`src/rtl/tagger_lookup_seq.sv`:
```
// tagger_lookup_seq: partition-tag lookup, scanning PMP-style region entries one per cycle
// through a single shared matcher; the lowest-index hit supplies the patid.
module tagger_patid #(
    parameter int ADDR_LEN    = 48,
    parameter int TAGGER_GRAN = 2
) (
    input  logic [ADDR_LEN-1:0] prev,
    input  logic [ADDR_LEN-1:0] curr,
    input  logic [ADDR_LEN-1:0] addr,
    input  logic [1:0]          mode,
    output logic                match
);
    logic [ADDR_LEN-1:0] gmask, nmask;
    always_comb begin
        gmask = {ADDR_LEN{1'b1}} << TAGGER_GRAN;
        // NAPOT size is encoded by trailing ones: curr^(curr+1) covers them plus the first zero
        nmask = ~(curr ^ (curr + 1'b1)) & gmask;
        match = mode == 2'd1 ? (addr >= prev && addr < curr) :
                mode == 2'd2 ? ((addr ^ curr) & gmask) == '0 :
                mode == 2'd3 ? ((addr ^ curr) & nmask) == '0 : 1'b0;
    end
endmodule

module tagger_lookup_seq #(
    parameter int ADDR_LEN      = 48,
    parameter int MAXPARTITION  = 8,
    parameter int TAGGER_GRAN   = 2,
    parameter int PATID_LEN     = 3,
    parameter int DEFAULT_PATID = 0
) (
    input  logic                            clk_i,
    input  logic                            rst_i,
    input  logic                            cfg_we_i,
    output logic                            cfg_gnt_o,
    input  logic [$clog2(MAXPARTITION)-1:0] cfg_idx_i,
    input  logic [ADDR_LEN-1:0]             cfg_addr_i,
    input  logic [1:0]                      cfg_mode_i,
    input  logic [PATID_LEN-1:0]            cfg_patid_i,
    input  logic                            req_valid_i,
    output logic                            req_ready_o,
    input  logic [ADDR_LEN-1:0]             req_addr_i,
    output logic                            rsp_valid_o,
    input  logic                            rsp_ready_i,
    output logic [PATID_LEN-1:0]            rsp_patid_o,
    output logic                            rsp_hit_o,
    output logic                            busy_o
);
    localparam int IW = $clog2(MAXPARTITION);
    typedef enum logic [1:0] {IDLE, SCAN, RESP} state_t;
    state_t state, state_d;
    logic [IW-1:0] idx;
    logic [ADDR_LEN-1:0] req_addr, prev;
    logic [ADDR_LEN-1:0] addr_q [MAXPARTITION];
    logic [1:0] mode_q [MAXPARTITION];
    logic [PATID_LEN-1:0] patid_q [MAXPARTITION];
    logic match, last, idx_ok;

    assign cfg_gnt_o   = state == IDLE;
    assign req_ready_o = state == IDLE;
    assign rsp_valid_o = state == RESP;
    assign busy_o      = state != IDLE;
    assign last        = {1'b0, idx} == (IW+1)'(MAXPARTITION - 1);
    assign idx_ok      = {1'b0, cfg_idx_i} < (IW+1)'(MAXPARTITION);
    assign prev        = idx == '0 ? '0 : addr_q[idx - 1'b1];

    tagger_patid #(.ADDR_LEN(ADDR_LEN), .TAGGER_GRAN(TAGGER_GRAN)) u_match (
        .prev(prev),
        .curr(addr_q[idx]),
        .addr(req_addr),
        .mode(mode_q[idx]),
        .match(match)
    );

    always_comb begin
        state_d = state == IDLE ? (req_valid_i ? SCAN : IDLE) :
                  state == SCAN ? ((match || last) ? RESP : SCAN) :
                  (rsp_ready_i ? IDLE : RESP);
    end

    always_ff @(posedge clk_i) begin
        if (rst_i) begin
            state       <= IDLE;
            idx         <= '0;
            req_addr    <= '0;
            rsp_patid_o <= '0;
            rsp_hit_o   <= 1'b0;
            for (int i = 0; i < MAXPARTITION; i++) begin
                addr_q[i]  <= '0;
                mode_q[i]  <= 2'd0;
                patid_q[i] <= '0;
            end
        end else begin
            state <= state_d;
            if (cfg_we_i && cfg_gnt_o && idx_ok) begin
                addr_q[cfg_idx_i]  <= cfg_addr_i;
                mode_q[cfg_idx_i]  <= cfg_mode_i;
                patid_q[cfg_idx_i] <= cfg_patid_i;
            end
            if (state == IDLE && req_valid_i) begin
                req_addr <= req_addr_i;
                idx      <= '0;
            end
            if (state == SCAN) begin
                if (match) begin
                    rsp_patid_o <= patid_q[idx];
                    rsp_hit_o   <= 1'b1;
                end else if (last) begin
                    rsp_patid_o <= PATID_LEN'(DEFAULT_PATID);
                    rsp_hit_o   <= 1'b0;
                end else begin
                    idx <= idx + 1'b1;
                end
            end
        end
    end
endmodule

```
`config.mk`:
```
export PLATFORM = ihp-sg13g2
export DESIGN_NAME = tagger_lookup_seq
export DESIGN_NICKNAME = d
export VERILOG_FILES = /design/src/rtl/tagger_lookup_seq.sv
export SDC_FILE = /design/constraint.sdc
export NUM_CORES = 1
export LEC_CHECK = 0
export BUFFER_PORTS_ARGS = -buffer_cell sg13g2_buf_4
export CAP_MARGIN = 20
export CORE_MARGIN = 22
export CORE_UTILIZATION = 60
export DETAILED_ROUTE_END_ITERATION = 16
export PLACE_DENSITY = 0.8
export SYNTH_ARGS = -nofsm -noshare
export SYNTH_HDL_FRONTEND = slang
export SYNTH_SLANG_ARGS = --single-unit
export TNS_END_PERCENT = 10
```
`constraint.sdc`:
```
create_clock -name clk_i -period 3.5 [get_ports clk_i]
set_clock_uncertainty 0.05 [all_clocks]
set_input_delay 0 -clock clk_i [delete_from_list [all_inputs] [get_ports clk_i]]
set_output_delay 0 -clock clk_i [all_outputs]
set_load 0.005 [all_outputs]
```
# ---- Word level (Yosys, flattened, before mapping)
# Memory sizes are Yosys's and may differ from the RTL's. A register that Yosys moved wholly into a read port is not among the register bits.
# Index checks and enable logic that the tools add are counted.
dict set report totals {
  ff_bits 57
  elab_cells 71
  n_memories 3
  out_inout_bits 8
  ram_bits 424
}
dict set report op_classes {
  reduce_logical 14
  muxes 34
  bitwise 4
  eq_ne 6
  add_sub_neg 3
  order_cmp 2
}
# name words width rd rd_ports_with_merged_regs write_ports line_no
set memory_table {}
lappend memory_table {addr_q 8 48 2 1 8 53} ;# logic [ADDR_LEN-1:0] addr_q [MAXPARTITION];
lappend memory_table {patid_q 8 3 1 1 8 55} ;# logic [PATID_LEN-1:0] patid_q [MAXPARTITION];
lappend memory_table {mode_q 8 2 1 1 8 54} ;# logic [1:0] mode_q [MAXPARTITION];
# op n
set ops {}
lappend ops {{$logic_not A48 Y1} 2}
lappend ops {{$mux W48} 2}
lappend ops {{$xor A48 B48 Y48} 2}
lappend ops {{$add A48 B1 Y48 const B} 1}
lappend ops {{$and A48 B48 Y48} 1}
lappend ops {{$ge A48 B48 Y1} 1}
lappend ops {{$lt A48 B48 Y1} 1}
lappend ops {{$not A48 Y48} 1}
lappend ops {{$reduce_or A48 Y1} 1}
lappend ops {{$mux W3} 13}
lappend ops {{$mux W1} 14}
lappend ops {{$mux W2} 5}
lappend ops {{$eq A2 B2 Y1 const B} 3}
lappend ops {{$eq A2 B1 Y1 const B} 2}
lappend ops {{$reduce_bool A2 Y1} 2}
lappend ops {{$add A3 B1 Y3 const B} 1}
lappend ops {{$eq A3 B3 Y1 const B} 1}
lappend ops {{$logic_and A1 B1 Y1} 3}
lappend ops {{$logic_not A3 Y1} 1}
lappend ops {{$reduce_or A3 Y1} 1}
lappend ops {{$sub A3 B1 Y3 const B} 1}
lappend ops {{$logic_not A2 Y1} 1}
lappend ops {{$reduce_and A2 Y1} 1}
lappend ops {{$reduce_or A2 Y1} 1}
lappend ops {{$logic_or A1 B1 Y1} 1}

# ---- Logic depth before layout (Yosys ltp)
# Gate-level depths: netlist of the first run.
dict set report logic_depth {
  ltp_word 12
  mapped_depth 21
  mapped_depth_nobuf 13
}

# ---- Hierarchy
# From an unflattened synthesis of the first run, not the netlist that was laid out.
dict set report hier_totals {
  cells_unflattened 3363
  area_unflattened_um2 55652.4
}
# module cells_per_inst area_each_um2 seq_area_each_um2 n_inst
set modules_own_cells {}
lappend modules_own_cells {tagger_lookup_seq 2780 50155.4 23563.6 1}
lappend modules_own_cells {tagger_patid 583 5497.0 0.0 1}

# ---- Worst setup path before layout of the first run
# Ideal clock, no wire load.
dict set report synth_path {
  path_type {register to register}
  from {register idx[1]}
  to {register state[1]}
  period_less_slack_ps 2477
  path_stages_with_launch 20
  arrival_time_ps 2310
  slack_ps 1023
  n_path_buf 7
  required_time_ps 3333
  path_cell_list {dfrbpq_1 > buf_16 > buf_16 > mux2_1 > mux4_1 > buf_4 > xnor2_1 > and4_1 > and4_1 > buf_4 > nand4_1 > buf_2 > or3_1 > buf_2 > a221oi_1 > nor4_2 > a221oi_1 > buf_4 > o21ai_1 > and2_1}
}
dict set report synth_between {
  elab_chain_len 10
}
# element line_no
set synth_lines {}
lappend synth_lines {{start, declared} 51} ;# logic [IW-1:0] idx;
lappend synth_lines {{start signal, assigned} 111} ;# idx <= idx + 1'b1;
lappend synth_lines {{$sub A3 B1 Y3} 64} ;# assign prev = idx == '0 ? '0 : addr_q[idx - 1'b1];
lappend synth_lines {{$mem_v2 Z8 W48} -}
lappend synth_lines {{$mux W48} 64}
lappend synth_lines {{$ge A48 B48 Y1} 18} ;# match = mode == 2'd1 ? (addr >= prev && addr < curr) :
lappend synth_lines {{$logic_and A1 B1 Y1} 18}
lappend synth_lines {{$mux W1} 18}
lappend synth_lines {{$logic_or A1 B1 Y1 *} 76} ;# state == SCAN ? ((match || last) ? RESP : SCAN) :
lappend synth_lines {{$mux W2 * (2 in a row)} 76}
lappend synth_lines {{$mux W2 *} 75} ;# state_d = state == IDLE ? (req_valid_i ? SCAN : IDLE) :
lappend synth_lines {{end signal, assigned} 93} ;# state <= state_d;
lappend synth_lines {{end, declared} 50} ;# state_t state, state_d;
# Every way passes the cells marked *; elsewhere a longest branch is shown, timed or not.
# A chain may end at the register's enable or synchronous reset.

# ---- Final worst setup path of the first run
dict set report layout_path {
  from {register idx[0]}
  to {register idx[2]}
}
dict set report layout_between {
  elab_chain_len 8
}
# element line_no
set layout_lines {}
lappend layout_lines {{$sub A3 B1 Y3} 64}
lappend layout_lines {{$mem_v2 Z8 W48} -}
lappend layout_lines {{$mux W48} 64}
lappend layout_lines {{$ge A48 B48 Y1} 18}
lappend layout_lines {{$logic_and A1 B1 Y1} 18}
lappend layout_lines {{$mux W1} 18}
lappend layout_lines {{$mux W3 *} 104} ;# if (match) begin
lappend layout_lines {{$mux W3 *} 103} ;# if (state == SCAN) begin
# Marked as above.

==> impl.org, run 1 <==
** Synthesis
- Total standard cell area after synthesis :: 0.0552 mm²
- Multiplexer area fraction after synthesis :: 10.9%
- Seq/Total Area, Yosys :: 42.7%
- Mean instance size in the synthesized netlist :: 15.4 µm²
- Summing the areas of all compound-gate instances in the mapped netlist gives 13.6% of the synthesized area.
- After synthesis, the largest family of logic cells by area is simple AND/OR/NAND/NOR gates.
- Of the total synthesized cell area, the portion taken by AND, OR, NAND and NOR gates is 22.6%.
- Post-Synthesis Cells :: 3587
- For this run, the number of Yosys warnings is 1.
- In this run, distinct cell masters in the synthesized netlist total 39.
- After synthesis the netlist holds a flip-flop and latch count of 481.
- After Yosys synthesis, XOR and XNOR cells account for 1.55% of the synthesized area.
- In the synthesized netlist the dominant register cell turns out to be dfrbpq_1.

** Detailed routing
- The pre-antenna-repair detailed-routing pass consisted of 7 iterations.
- Detailed router's first-iteration violation count :: 1995
- Final routed wirelength across all metal layers :: 131000 µm
- Vias per Instance :: 6.32
- Dividing the detail-routed wire length by the instance count gives 29.9 µm.
- DRC Markers :: 0
- For this block, the via count after detailed routing is 27700.
- Number of nets with antenna violations after routing :: 0

** Timing
- Relative slew slack :: 69.0%
- Slew at the pin with the worst max-slew slack :: 0.777 ns
- After layout, the worst path uses 96.5% of the clock period.
- Final max-slew violation count :: 0
- Max Freq :: 0.296 GHz
- The number of hold violations in the final report came to 0.
- Final total negative setup slack :: 0 ns
- The max-fanout violation count was 1.
- Setup violations remaining at the end of the flow were counted as 0.
- Final worst path period need :: 3.38 ns
- Setup repair after global routing left no endpoint under its margin.
- After layout, the worst setup slack is 0.123 ns.

** Placement
- Last weighted congestion value of the routability-driven placer :: 0.571
- Worst slack at placement :: 0.331 ns
- PortBufs :: 116
- In this run, placement finished with an instance count of 4181.
- The HPWL after detailed placement is 101000 µm.

** Setup path
- Along the worst path, the maximum fanout reaches 8.
- Tracing the worst setup path back leads to its startpoint at idx[0].
- Capturing element type of the critical path :: register
- The critical path ends at idx[2].
- Critical path required time :: 3.60 ns
- Worst Path Class, Setup :: register to register
- Critical path arrival :: 3.47 ns
- In this run the critical register-to-register path is launched from idx[0].
- Setup slack, reg-to-reg :: 0.12 ns
- R2r worst-path depth :: 16
- Worst r2r dst :: idx[2]
- Element type at the critical path start :: register

** CTS
- TritonCTS built the clock tree.
- Maximum level of the CTS H-tree :: 4
- Cts bufs inserted :: 78
- Clock root cell :: buf_16
- Number of gates resized after cts :: 0
- Clock net sink count :: 481
- After clock tree synthesis, the clock-pin slew on the worst setup and hold paths is 0.03 ns.
- The clock passes through at most 3 buffers.
- Worst-Skew Late Latency :: 0.34 ns

** Global routing
- Overall overflow remaining after global route :: 0
- Number of antenna violations at the first check in global routing :: 0
- Pin count of the biggest net entering global routing :: 17
- Number of global-route vias before repair :: 26700
- Overall fraction of global-route tracks in use :: 13.9%
- The first global-routing pass estimated 196000 µm of wire.

** Floorplan
- Number of rows created at floorplan :: 80
- Die height :: 347 µm
- The die covers 0.121 mm².
- Placeable Area :: 0.0916 mm²
- Tap Cells :: 0
- Count of boundary I/O pins :: 117
- Initial Util :: 60.3%
- The die is 347 µm wide.

** Power
- Leakage :: 2060 nW
- Areal power density over the cells :: 215 mW/mm²
- The worst-case IR drop observed on VDD is 5.46 mV.
- Tot Pwr :: 13.9 mW

** Cells and area
- Commonest non-fill, non-tap cells in the layout :: nand2_1, o21ai_1, dfrbpq_1, tiehi, buf_1
- Most common cell after layout, fill and taps aside :: nand2_1
- Fin cells :: 4379
- Area growth, synth to finish :: 17.4%
- Number of fillers in the final layout :: 4240
- For this run, the post-layout net count is 4485.
- Number of inserted diodes :: 0
- Cells with a size suffix above 1 make up 6.60% of the layout.

** Status
- Outcome :: finished, violations left
- The checks that failed: fanout limit.

** Flow run
- Count of max-cap constraint violations :: 0

** Min path
- Worst min path class :: primary input to register
-- registers in the layout (all words and copies together) (netlist names) --
register     count
addr_q         384
idx              3
mode_q          16
patid_q         24
req_addr        48
rsp_hit_o        1
rsp_patid_o      3
state            2
-- worst min path at each step --
stage	slack [ns]	depth (start not counted)	end	start
after floorplan	0.06	2	req_addr[0]	req_addr_i[0]
final	0.05	5	addr_q[1][43]	cfg_we_i
after CTS	0.001	5	addr_q[1][43]	cfg_we_i
after global routing	0.04	5	addr_q[1][43]	cfg_we_i
after detailed placement	0.13	3	req_addr[21]	req_addr_i[21]
after global placement	0.12	3	req_addr[14]	req_addr_i[14]
-- what timing repair did --
action | in CTS | in global routing
hold buffers | 115 | 0
hold endpoints to repair | 474 | 0
endpoints found under the setup margin | 0 | 0
setup buffers | 0 | 0
-- layer usage --
metal,routed length [µm],GRT usage [%]
Metal5,394,0.0901
Metal3,59700,22.9
Metal4,8430,0.588
Metal2,62400,33.1
-- final cells by class --
type                            count  area [µm²]  share of cell area (%)
Clock inverter                      1        5.44                 0.00840
Multi-Input combinational cell   2635       26900                    41.5
Clock buffer                       82        3720                    5.74
Timing Repair Buffer              629        6770                    10.4
Inverter                           70         386                   0.596
Tie cell                          481        3490                    5.38
Sequential cell                   481       23600                    36.3
-- power by group --
part           internal, mW  switching (mW)
combinational         0.477           0.613
sequential             7.61          0.0928
clock                  3.40            1.73
total                  11.5            2.44
-- Yosys cell counts, types with 27 or more instances --
| cell | instances | area (µm²) |
|---|---|---|
| nand2_1 | 1037 | 7530 |
| o21ai_1 | 532 | 4830 |
| dfrbpq_1 | 481 | 23600 |
| buf_1 | 287 | 2080 |
| mux2_1 | 169 | 3070 |
| nor2_1 | 119 | 864 |
| a21oi_1 | 115 | 1040 |
| mux4_1 | 78 | 2970 |
| nand2b_1 | 74 | 671 |
| inv_1 | 69 | 376 |
| nand3_1 | 57 | 517 |
| a22oi_1 | 56 | 608 |
| xnor2_1 | 51 | 740 |
| and2_1 | 48 | 435 |
| a221oi_1 | 47 | 682 |
| nor3_1 | 41 | 372 |
| buf_8 | 36 | 849 |
| nand4_1 | 34 | 370 |
| buf_2 | 32 | 290 |
| or2_1 | 30 | 272 |
| buf_4 | 29 | 421 |
| a21o_1 | 27 | 343 |
-- worst max-delay path, stage by stage (launching register included) --
cell	delay, ns
dfrbpq_1	0.27
buf_1	0.18
nor2b_1	0.18
buf_2	0.24
buf_2	0.20
a22oi_1	0.10
a221oi_1	0.42
nand2b_1	0.17
a22oi_1	0.12
nand4_1	0.08
a22oi_1	0.07
nor2_1	0.20
and4_1	0.21
o21ai_1	0.13
a21oi_1	0.19
nand2_1	0.11
o21ai_1	0.26
-- per-stage QoR --
stage / hold WS, ns / utilization (%) / cell area, µm²
after floorplan: 0.0558 / - / 58700
after global placement: 0.123 / 64.7 / 59200
after detailed placement: 0.125 / 64.7 / 59200
after CTS: 0.00108 / 70.8 / 64800
after global routing: 0.0361 / 70.8 / 64800
final: 0.0548 / 70.8 / 64800
-- logic make-up after synthesis --
family	Yosys count
buffers and inverters	470
multiplexers	247
AO/OA/AOI/OAI	779
AND/OR/NAND/NOR	1550
other	1
XOR/XNOR	59
flip-flops	481
(Power assumes the default switching activity.)
==> inputs of run 2 (changes only) <==
BUFFER_PORTS_ARGS = default   (was -buffer_cell sg13g2_buf_4)
DONT_BUFFER_PORTS = 1   (was default)
PLACE_DENSITY = 0.78   (was 0.8)
TNS_END_PERCENT = 50   (was 10)
==> impl.org, run 2 (synthesized netlist as in run 1, its figures left out) <==
** CTS
- The cell sitting at the root of the clock tree is a buf_16.
- Buffers inserted during post-CTS setup optimization :: 0
- Clock tree synthesis found a total of 481 sinks.
- CTS clock-pin slew for the worst setup and hold paths :: 0.03 ns
- The clock passes through at most 3 buffers.
- The number of clock buffers added by TritonCTS is 78.
- Clock latency on the worst-skew pair, taken at its later pin, is 0.33 ns.
- Maximum level of the CTS H-tree :: 4
- TritonCTS built the clock tree.

** Setup path
- Worst Path Class, Setup :: register to register
- Critical path required time :: 3.66 ns
- Data on the critical path arrives at its endpoint at 3.51 ns.
- STA classifies the critical path startpoint as a register.
- Capturing element type of the critical path :: register
- Critical-path maximum fanout :: 7
- Measured in cells, the most critical reg-to-reg path has a length of 17.
- The worst register-to-register path has a setup slack of 0.14 ns.

** Timing
- Number of max-fanout violations in the final report :: 1
- Final total negative setup slack :: 0 ns
- Slew at the pin with the worst max-slew slack :: 0.819 ns
- The max-slew violation count was 0.
- Relative slew slack :: 67.3%
- The number of hold violations in the final report was 0.
- Total setup violations reported at the end of the flow :: 0
- Period utilization :: 95.9%
- RSZ-0062 raised after global routing :: no
- Subtracting the final worst setup slack from the clock period gives 3.36 ns.
- Derived from the worst setup path, the maximum achievable clock frequency is 0.298 GHz.

** Global routing
- Overall fraction of global-route tracks in use :: 13.9%
- The number of global-route vias before repair came to 26400.
- The number of antenna violations at the first check in global routing is 1.
- The first global-routing pass estimated 195000 µm of wire.
- Pin count of the biggest net entering global routing :: 50
- Overall overflow remaining after global route :: 0

** Detailed routing
- Final routed wirelength across all metal layers :: 132000 µm
- Detailed router's first-iteration violation count :: 1798
- After detailed routing, the average wire length per cell comes to 30.8 µm.
- Across all layers, the routed design uses 27300 vias.
- The count of nets left with antenna violations once routing finished came out at 0.
- After detailed routing, the number of vias per cell comes to 6.37.
- In the routed design, unresolved DRC markers number 0.
- The first detailed-routing pass took 5 iterations.

** Placement
- Placed wire-length estimate :: 100000 µm
- Last weighted congestion value of the routability-driven placer :: 0.569
- PortBufs :: 0

** Floorplan
- Die height :: 347 µm
- Measured along the x axis, the die boundary spans 347 µm.
- Placeable Area :: 0.0916 mm²
- The initialized floorplan defines 80 standard-cell rows.
- 117 I/O pins were placed.
- For this configuration, the core starts out at a cell density of 60.3%.
- Tap Cells :: 0
- The die covers 0.121 mm².

** Status
- The run finished, with violations left.
- Failing checks :: fanout limit

** Cells and area
- Most common cell after layout, fill and taps aside :: nand2_1
- Proportion of layout cells with a drive suffix above 1 :: 3.93%
- Commonest non-fill, non-tap cells in the layout :: nand2_1, o21ai_1, dfrbpq_1, tiehi, buf_1
- The layout has 4160 filler cells.
- For this run, the post-layout net count is 4385.
- Register ranked first by flip-flop count :: addr_q
- Registers with the most flip-flops :: addr_q x384, req_addr x48, patid_q x24
- Area growth, synth to finish :: 14.7%
- The register with the most flip-flops in the layout has 384 of them.

** Power
- Summing internal, switching and leakage power gives 13.9 mW.
- Worst vdd rail ir drop :: 15.6 mV
- In this run the power density over the cells is 219 mW/mm².
- Leakage :: 2160 nW

** Min path
- The worst hold path belongs to the class primary input to register.
- Counting instances, the worst hold path has a depth of 2.

** Flow run
- Count of max-cap constraint violations :: 0
## run 2: stage by stage
step / util, % / instance area [µm²] / std cells / hold WS, ns / worst slack (ns)
floorplan: - / 58700 / 4067 / 0.0558 / 1.02
global placement: 62.7 / 57500 / 4061 / 0.0495 / 0.163
detailed placement: 62.7 / 57500 / 4061 / 0.0522 / 0.0992
CTS: 69.0 / 63200 / 4269 / 0.00231 / 0.0426
global route: 69.2 / 63300 / 4280 / 0.0326 / 0.00156
finish: 69.2 / 63300 / 4280 / 0.0621 / 0.144
## run 2: layer usage
layer | GRT usage (%) | vias to the layer above | routed length (µm)
Metal1 | - | 13500 | -
Metal2 | 31.7 | 12600 | 61000
Metal3 | 23.8 | 1088 | 62100
Metal4 | 0.665 | 46 | 7850
Metal5 | 0.158 | - | 747
## run 2: what timing repair did
item	CTS	global route
gates resized for setup	0	4
endpoints found under the setup margin	0	9
endpoints found under the hold margin	480	4
hold buffers	125	2
## run 2: area by class of cell
class / count / area, µm² / share of cell area, %
antenna: 1 / 5.44 / 0.00859
clock buffer: 82 / 3720 / 5.87
clock inverter: 1 / 5.44 / 0.00859
inverter: 70 / 386 / 0.610
multi-input combinational: 2635 / 26900 / 42.5
sequential: 481 / 23600 / 37.2
tie: 481 / 3490 / 5.51
timing repair buffer: 529 / 5280 / 8.33
## run 2: power by group
| part | switching (mW) | internal (mW) |
|---|---|---|
| registers | 0.0966 | 7.61 |
| clock network | 1.74 | 3.40 |
| logic | 0.611 | 0.424 |
| total | 2.45 | 11.4 |
## run 2: worst paths after layout
check	to	startpoint
max reg2reg	rsp_patid_o[1]	idx[2]
min reg2reg	addr_q[5][11]	addr_q[5][11]
min	req_addr[18]	rst_i
max	rsp_patid_o[1]	idx[2]
## run 2: critical path: stages (launching register included)
cell      delay, ns
dfrbpq_1       0.29
buf_2          0.17
buf_1          0.15
nor2b_2        0.34
buf_1          0.24
a22oi_1        0.12
a221oi_1       0.30
nand2b_1       0.16
a22oi_1        0.11
nand4_1        0.09
a22oi_1        0.07
nor2_1         0.19
and4_1         0.22
o21ai_1        0.12
a221oi_1       0.25
buf_1          0.20
o21ai_1        0.10
a21oi_1        0.07
==> inputs of run 3 (changes only) <==
ABC_AREA = 1   (was default)
PLACE_DENSITY = 0.79   (was 0.78)
SYNTH_HIERARCHICAL = 1   (was default)
==> impl.org, run 3 <==
** Setup path
- Number of buffers and inverters on the critical path :: 9
- Capturing element type of the critical path :: register
- On the critical path, the stage with the largest delay is an instance of dfrbpq_2.
- In this design, the stage delay of the slowest critical-path cell is 0.19 ns.
- Critical-path maximum fanout :: 8
- Data on the critical path is required at its endpoint by 3.64 ns.
- By instance count, the cell type seen most on the critical path is nand3_1.
- Data on the critical path arrives at its endpoint at 4.37 ns.
- Worst reg2reg startpoint :: idx[1]
- The setup path with the least slack is of type register to register.
- Setup slack, reg-to-reg :: -0.73 ns
- The number of cells on the worst reg-to-reg path is 39.
- Element type at the critical path start :: register
- Critical path's top delay family :: simple AND/OR/NAND/NOR gates
- Worst r2r dst :: rsp_patid_o[0]

** Min path
- The startpoint identified for the worst hold timing path is rst_i.
- The min-delay analysis places its worst path in the category primary input to register.
- The worst hold path terminates at idx[2].
- Worst hold path stage count :: 1

** Synthesis
- Number of storage elements in the synthesis netlist :: 481
- Commonest cells in the netlist :: o21ai_1, dfrbpq_1, nand3_1, inv_1, nand2_1
- In this run the cell area of the synthesized design comes to 0.0488 mm².
- The Yosys step of the flow raised 4 warnings.
- In the synthesized netlist the dominant register cell turns out to be dfrbpq_1.
- Leading cell type by number of instances after synthesis :: o21ai_1
- Synthesis produced a netlist whose cell count is 3169.
- Dividing the synthesized area by the synthesized cell count gives 15.4 µm².
- Seq/Total Area, Yosys :: 48.3%
- Of all cell types, the one taking the most synthesized area is dfrbpq_1.
- Portion of synthesized cell area occupied by the leading cell type :: 48.3%
- Yosys cell types :: 33
- Yosys attributes the largest share of cell area to dfrbpq_1, o21ai_1, nand3_1, a22oi_1, a221oi_1.

** CTS
- The number of hold buffers added after CTS was 108.
- In this run the number of H-tree levels came out at 4.
- Clock net sink count :: 481
- Counting the buffers created by CTS gives 78.
- TritonCTS built the clock tree.
- In this run the deepest clock path goes through 3 buffers.
- After clock tree synthesis, the clock-pin slew on the worst setup and hold paths is 0.02 ns.
- Clock latency on the worst-skew pair, taken at its later pin, is 0.32 ns.
- Clock root cell :: buf_16

** Timing
- For the pin with the worst max-slew slack, the measured transition is 0.685 ns.
- The max-slew violation count was 0.
- Setup violations remaining at the end of the flow were counted as 9.
- The number of hold violations in the final report was 8.
- In the finished design, the share of the clock period the worst path needs comes to 121%.
- Once routing completed, OpenROAD measured the worst setup slack at -0.732 ns.
- Headroom to the max-slew limit came out at 72.7%.
- Summed over all failing endpoints, the final setup total negative slack is -6.28 ns.
- The max-fanout violation count came to 1.
- Max Freq :: 0.236 GHz
- Setup repair after global routing could not meet its margin everywhere.
- Hold timing on the final database bottoms out at a slack of -0.312 ns.
- Final worst path period need :: 4.23 ns

** Placement
- Worst slack at placement :: -0.847 ns
- Port buffering added 0 buffers.
- Number of cells after detailed placement :: 4058
- Placed cell areas :: 0.0541 mm²
- Detailed placement finished with a half-perimeter wire length of 96900 µm.
- At the end of routability-driven placement, the weighted congestion stood at 0.528.

** Global routing
- The number of antenna violations at the first check in global routing is 0.
- First-pass GRT wire length :: 195000 µm
- Pin count of the biggest net entering global routing :: 17
- Number of global-route vias before repair :: 27300
- Overall fraction of global-route tracks in use :: 15.1%
- The total overflow left after global routing is 0.

** Status
- The checks that failed: hold timing, fanout limit, setup timing.
- The run finished, with violations left.

** Floorplan
- The die covers 0.108 mm².
- Die height :: 329 µm
- From left edge to right edge, the die measures 329 µm.
- Tap Cells :: 0
- Once the floorplan was initialized, standard cells occupied 60.4% of the core.
- Number of rows created at floorplan :: 75
- Count of boundary I/O pins :: 117
- Placeable Area :: 0.0808 mm²

** Cells and area
- Of the cells placed in the final design, the portion with a size suffix greater than 1 is 4.82%.
- In the final design database the tool counted 4381 nets.
- Core occupancy in the finished layout :: 74.1%
- Final Cell Area :: 0.0599 mm²
- Registers take 0.0236 mm².
- Leaving out fill and tap cells, the most frequent cells in the layout are buf_1, o21ai_1, tiehi, dfrbpq_1, nand3_1.
- 0 antenna diodes ended up in the layout.
- Register ranked first by flip-flop count :: addr_q
- The register with the most flip-flops in the layout has 384 of them.
- Multi-input combinational cell area :: 0.0203 mm²
- The library cell used most frequently in the layout, excluding fill and tap cells, is buf_1.
- In the final layout, the registers with the most flip-flops are addr_q x384, req_addr x48, patid_q x24.
- Area growth, synth to finish :: 22.7%
- Number of fillers in the final layout :: 3478
- Fin cells :: 4275

** Detailed routing
- The pre-antenna-repair detailed-routing pass consisted of 5 iterations.
- Vias per Instance :: 6.71
- Final routed wirelength across all metal layers :: 127000 µm
- For this block, the initial DRC count from the detailed router was 2382.
- Routed wirelength normalized by instance count :: 29.7 µm
- The routed layout has 28700 vias.
- In the routed design, unresolved DRC markers number 0.
- Number of nets with antenna violations after routing :: 0

** Power
- Worst vdd rail ir drop :: 5.27 mV
- Leakage :: 1700 nW
- Tot Pwr :: 14.0 mW
- Areal power density over the cells :: 233 mW/mm²

** Flow run
- The tool flagged a number of max-cap violations equal to 0.
## run 3: cell count changes in the layout (fill, tap and decap cells not counted), moves of 153 or more
cell     change
nand2_1    -834
nand3_1    +373
a22oi_1    +153
mux2_1     -169
buf_1      +296
inv_1      +216
## run 3: logic make-up after synthesis
kind of cell    after synthesis  synth area share (%)
buf+inv                     560                  10.5
xor+xnor                     25                 0.743
other cells                   1                0.0149
simple gates                997                  17.4
compound gates             1105                  23.1
flops                       481                  48.3
## run 3: cell type report
| cell class | instances | area share [%] |
|---|---|---|
| Clock buffer | 82 | 6.21 |
| Tie cell | 481 | 5.83 |
| Sequential cell | 481 | 39.3 |
| Inverter | 294 | 2.74 |
| Clock inverter | 1 | 0.00908 |
| Multi-Input combinational cell | 2127 | 33.8 |
| Timing Repair Buffer | 809 | 12.1 |
## run 3: worst max-delay path by stage
stage	from	to	cells after the start	slack (ns)
after detailed placement	idx[0]	idx[1]	35	-0.85
after CTS	idx[1]	rsp_patid_o[0]	38	-0.57
after floorplan	idx[0]	idx[1]	38	-0.24
final	idx[1]	rsp_patid_o[0]	39	-0.73
after global placement	idx[0]	idx[1]	38	-0.74
after global routing	idx[1]	idx[1]	39	-1.0
## run 3: report_power, final
part	total, mW	internal, mW	switching, mW
sequential	7.74	7.64	0.102
combinational	1.11	0.382	0.724
clock	5.14	3.40	1.73
## run 3: layer usage
| metal | vias up | track usage [%] | routed length (µm) |
|---|---|---|---|
| Metal4 | 27 | 1.60 | 13300 |
| Metal2 | 13300 | 37.5 | 59200 |
| Metal3 | 1964 | 23.0 | 54300 |
| Metal5 | - | 0.0348 | 208 |
| Metal1 | 13400 | - | - |
## run 3: what timing repair did
| action | in CTS | in global routing |
|---|---|---|
| pin swaps | 13 | 10 |
| endpoints found under the setup margin | 9 | 9 |
| setup buffers | 14 | 13 |
| gates resized for setup | 18 | 13 |
| hold endpoints to repair | 480 | 8 |
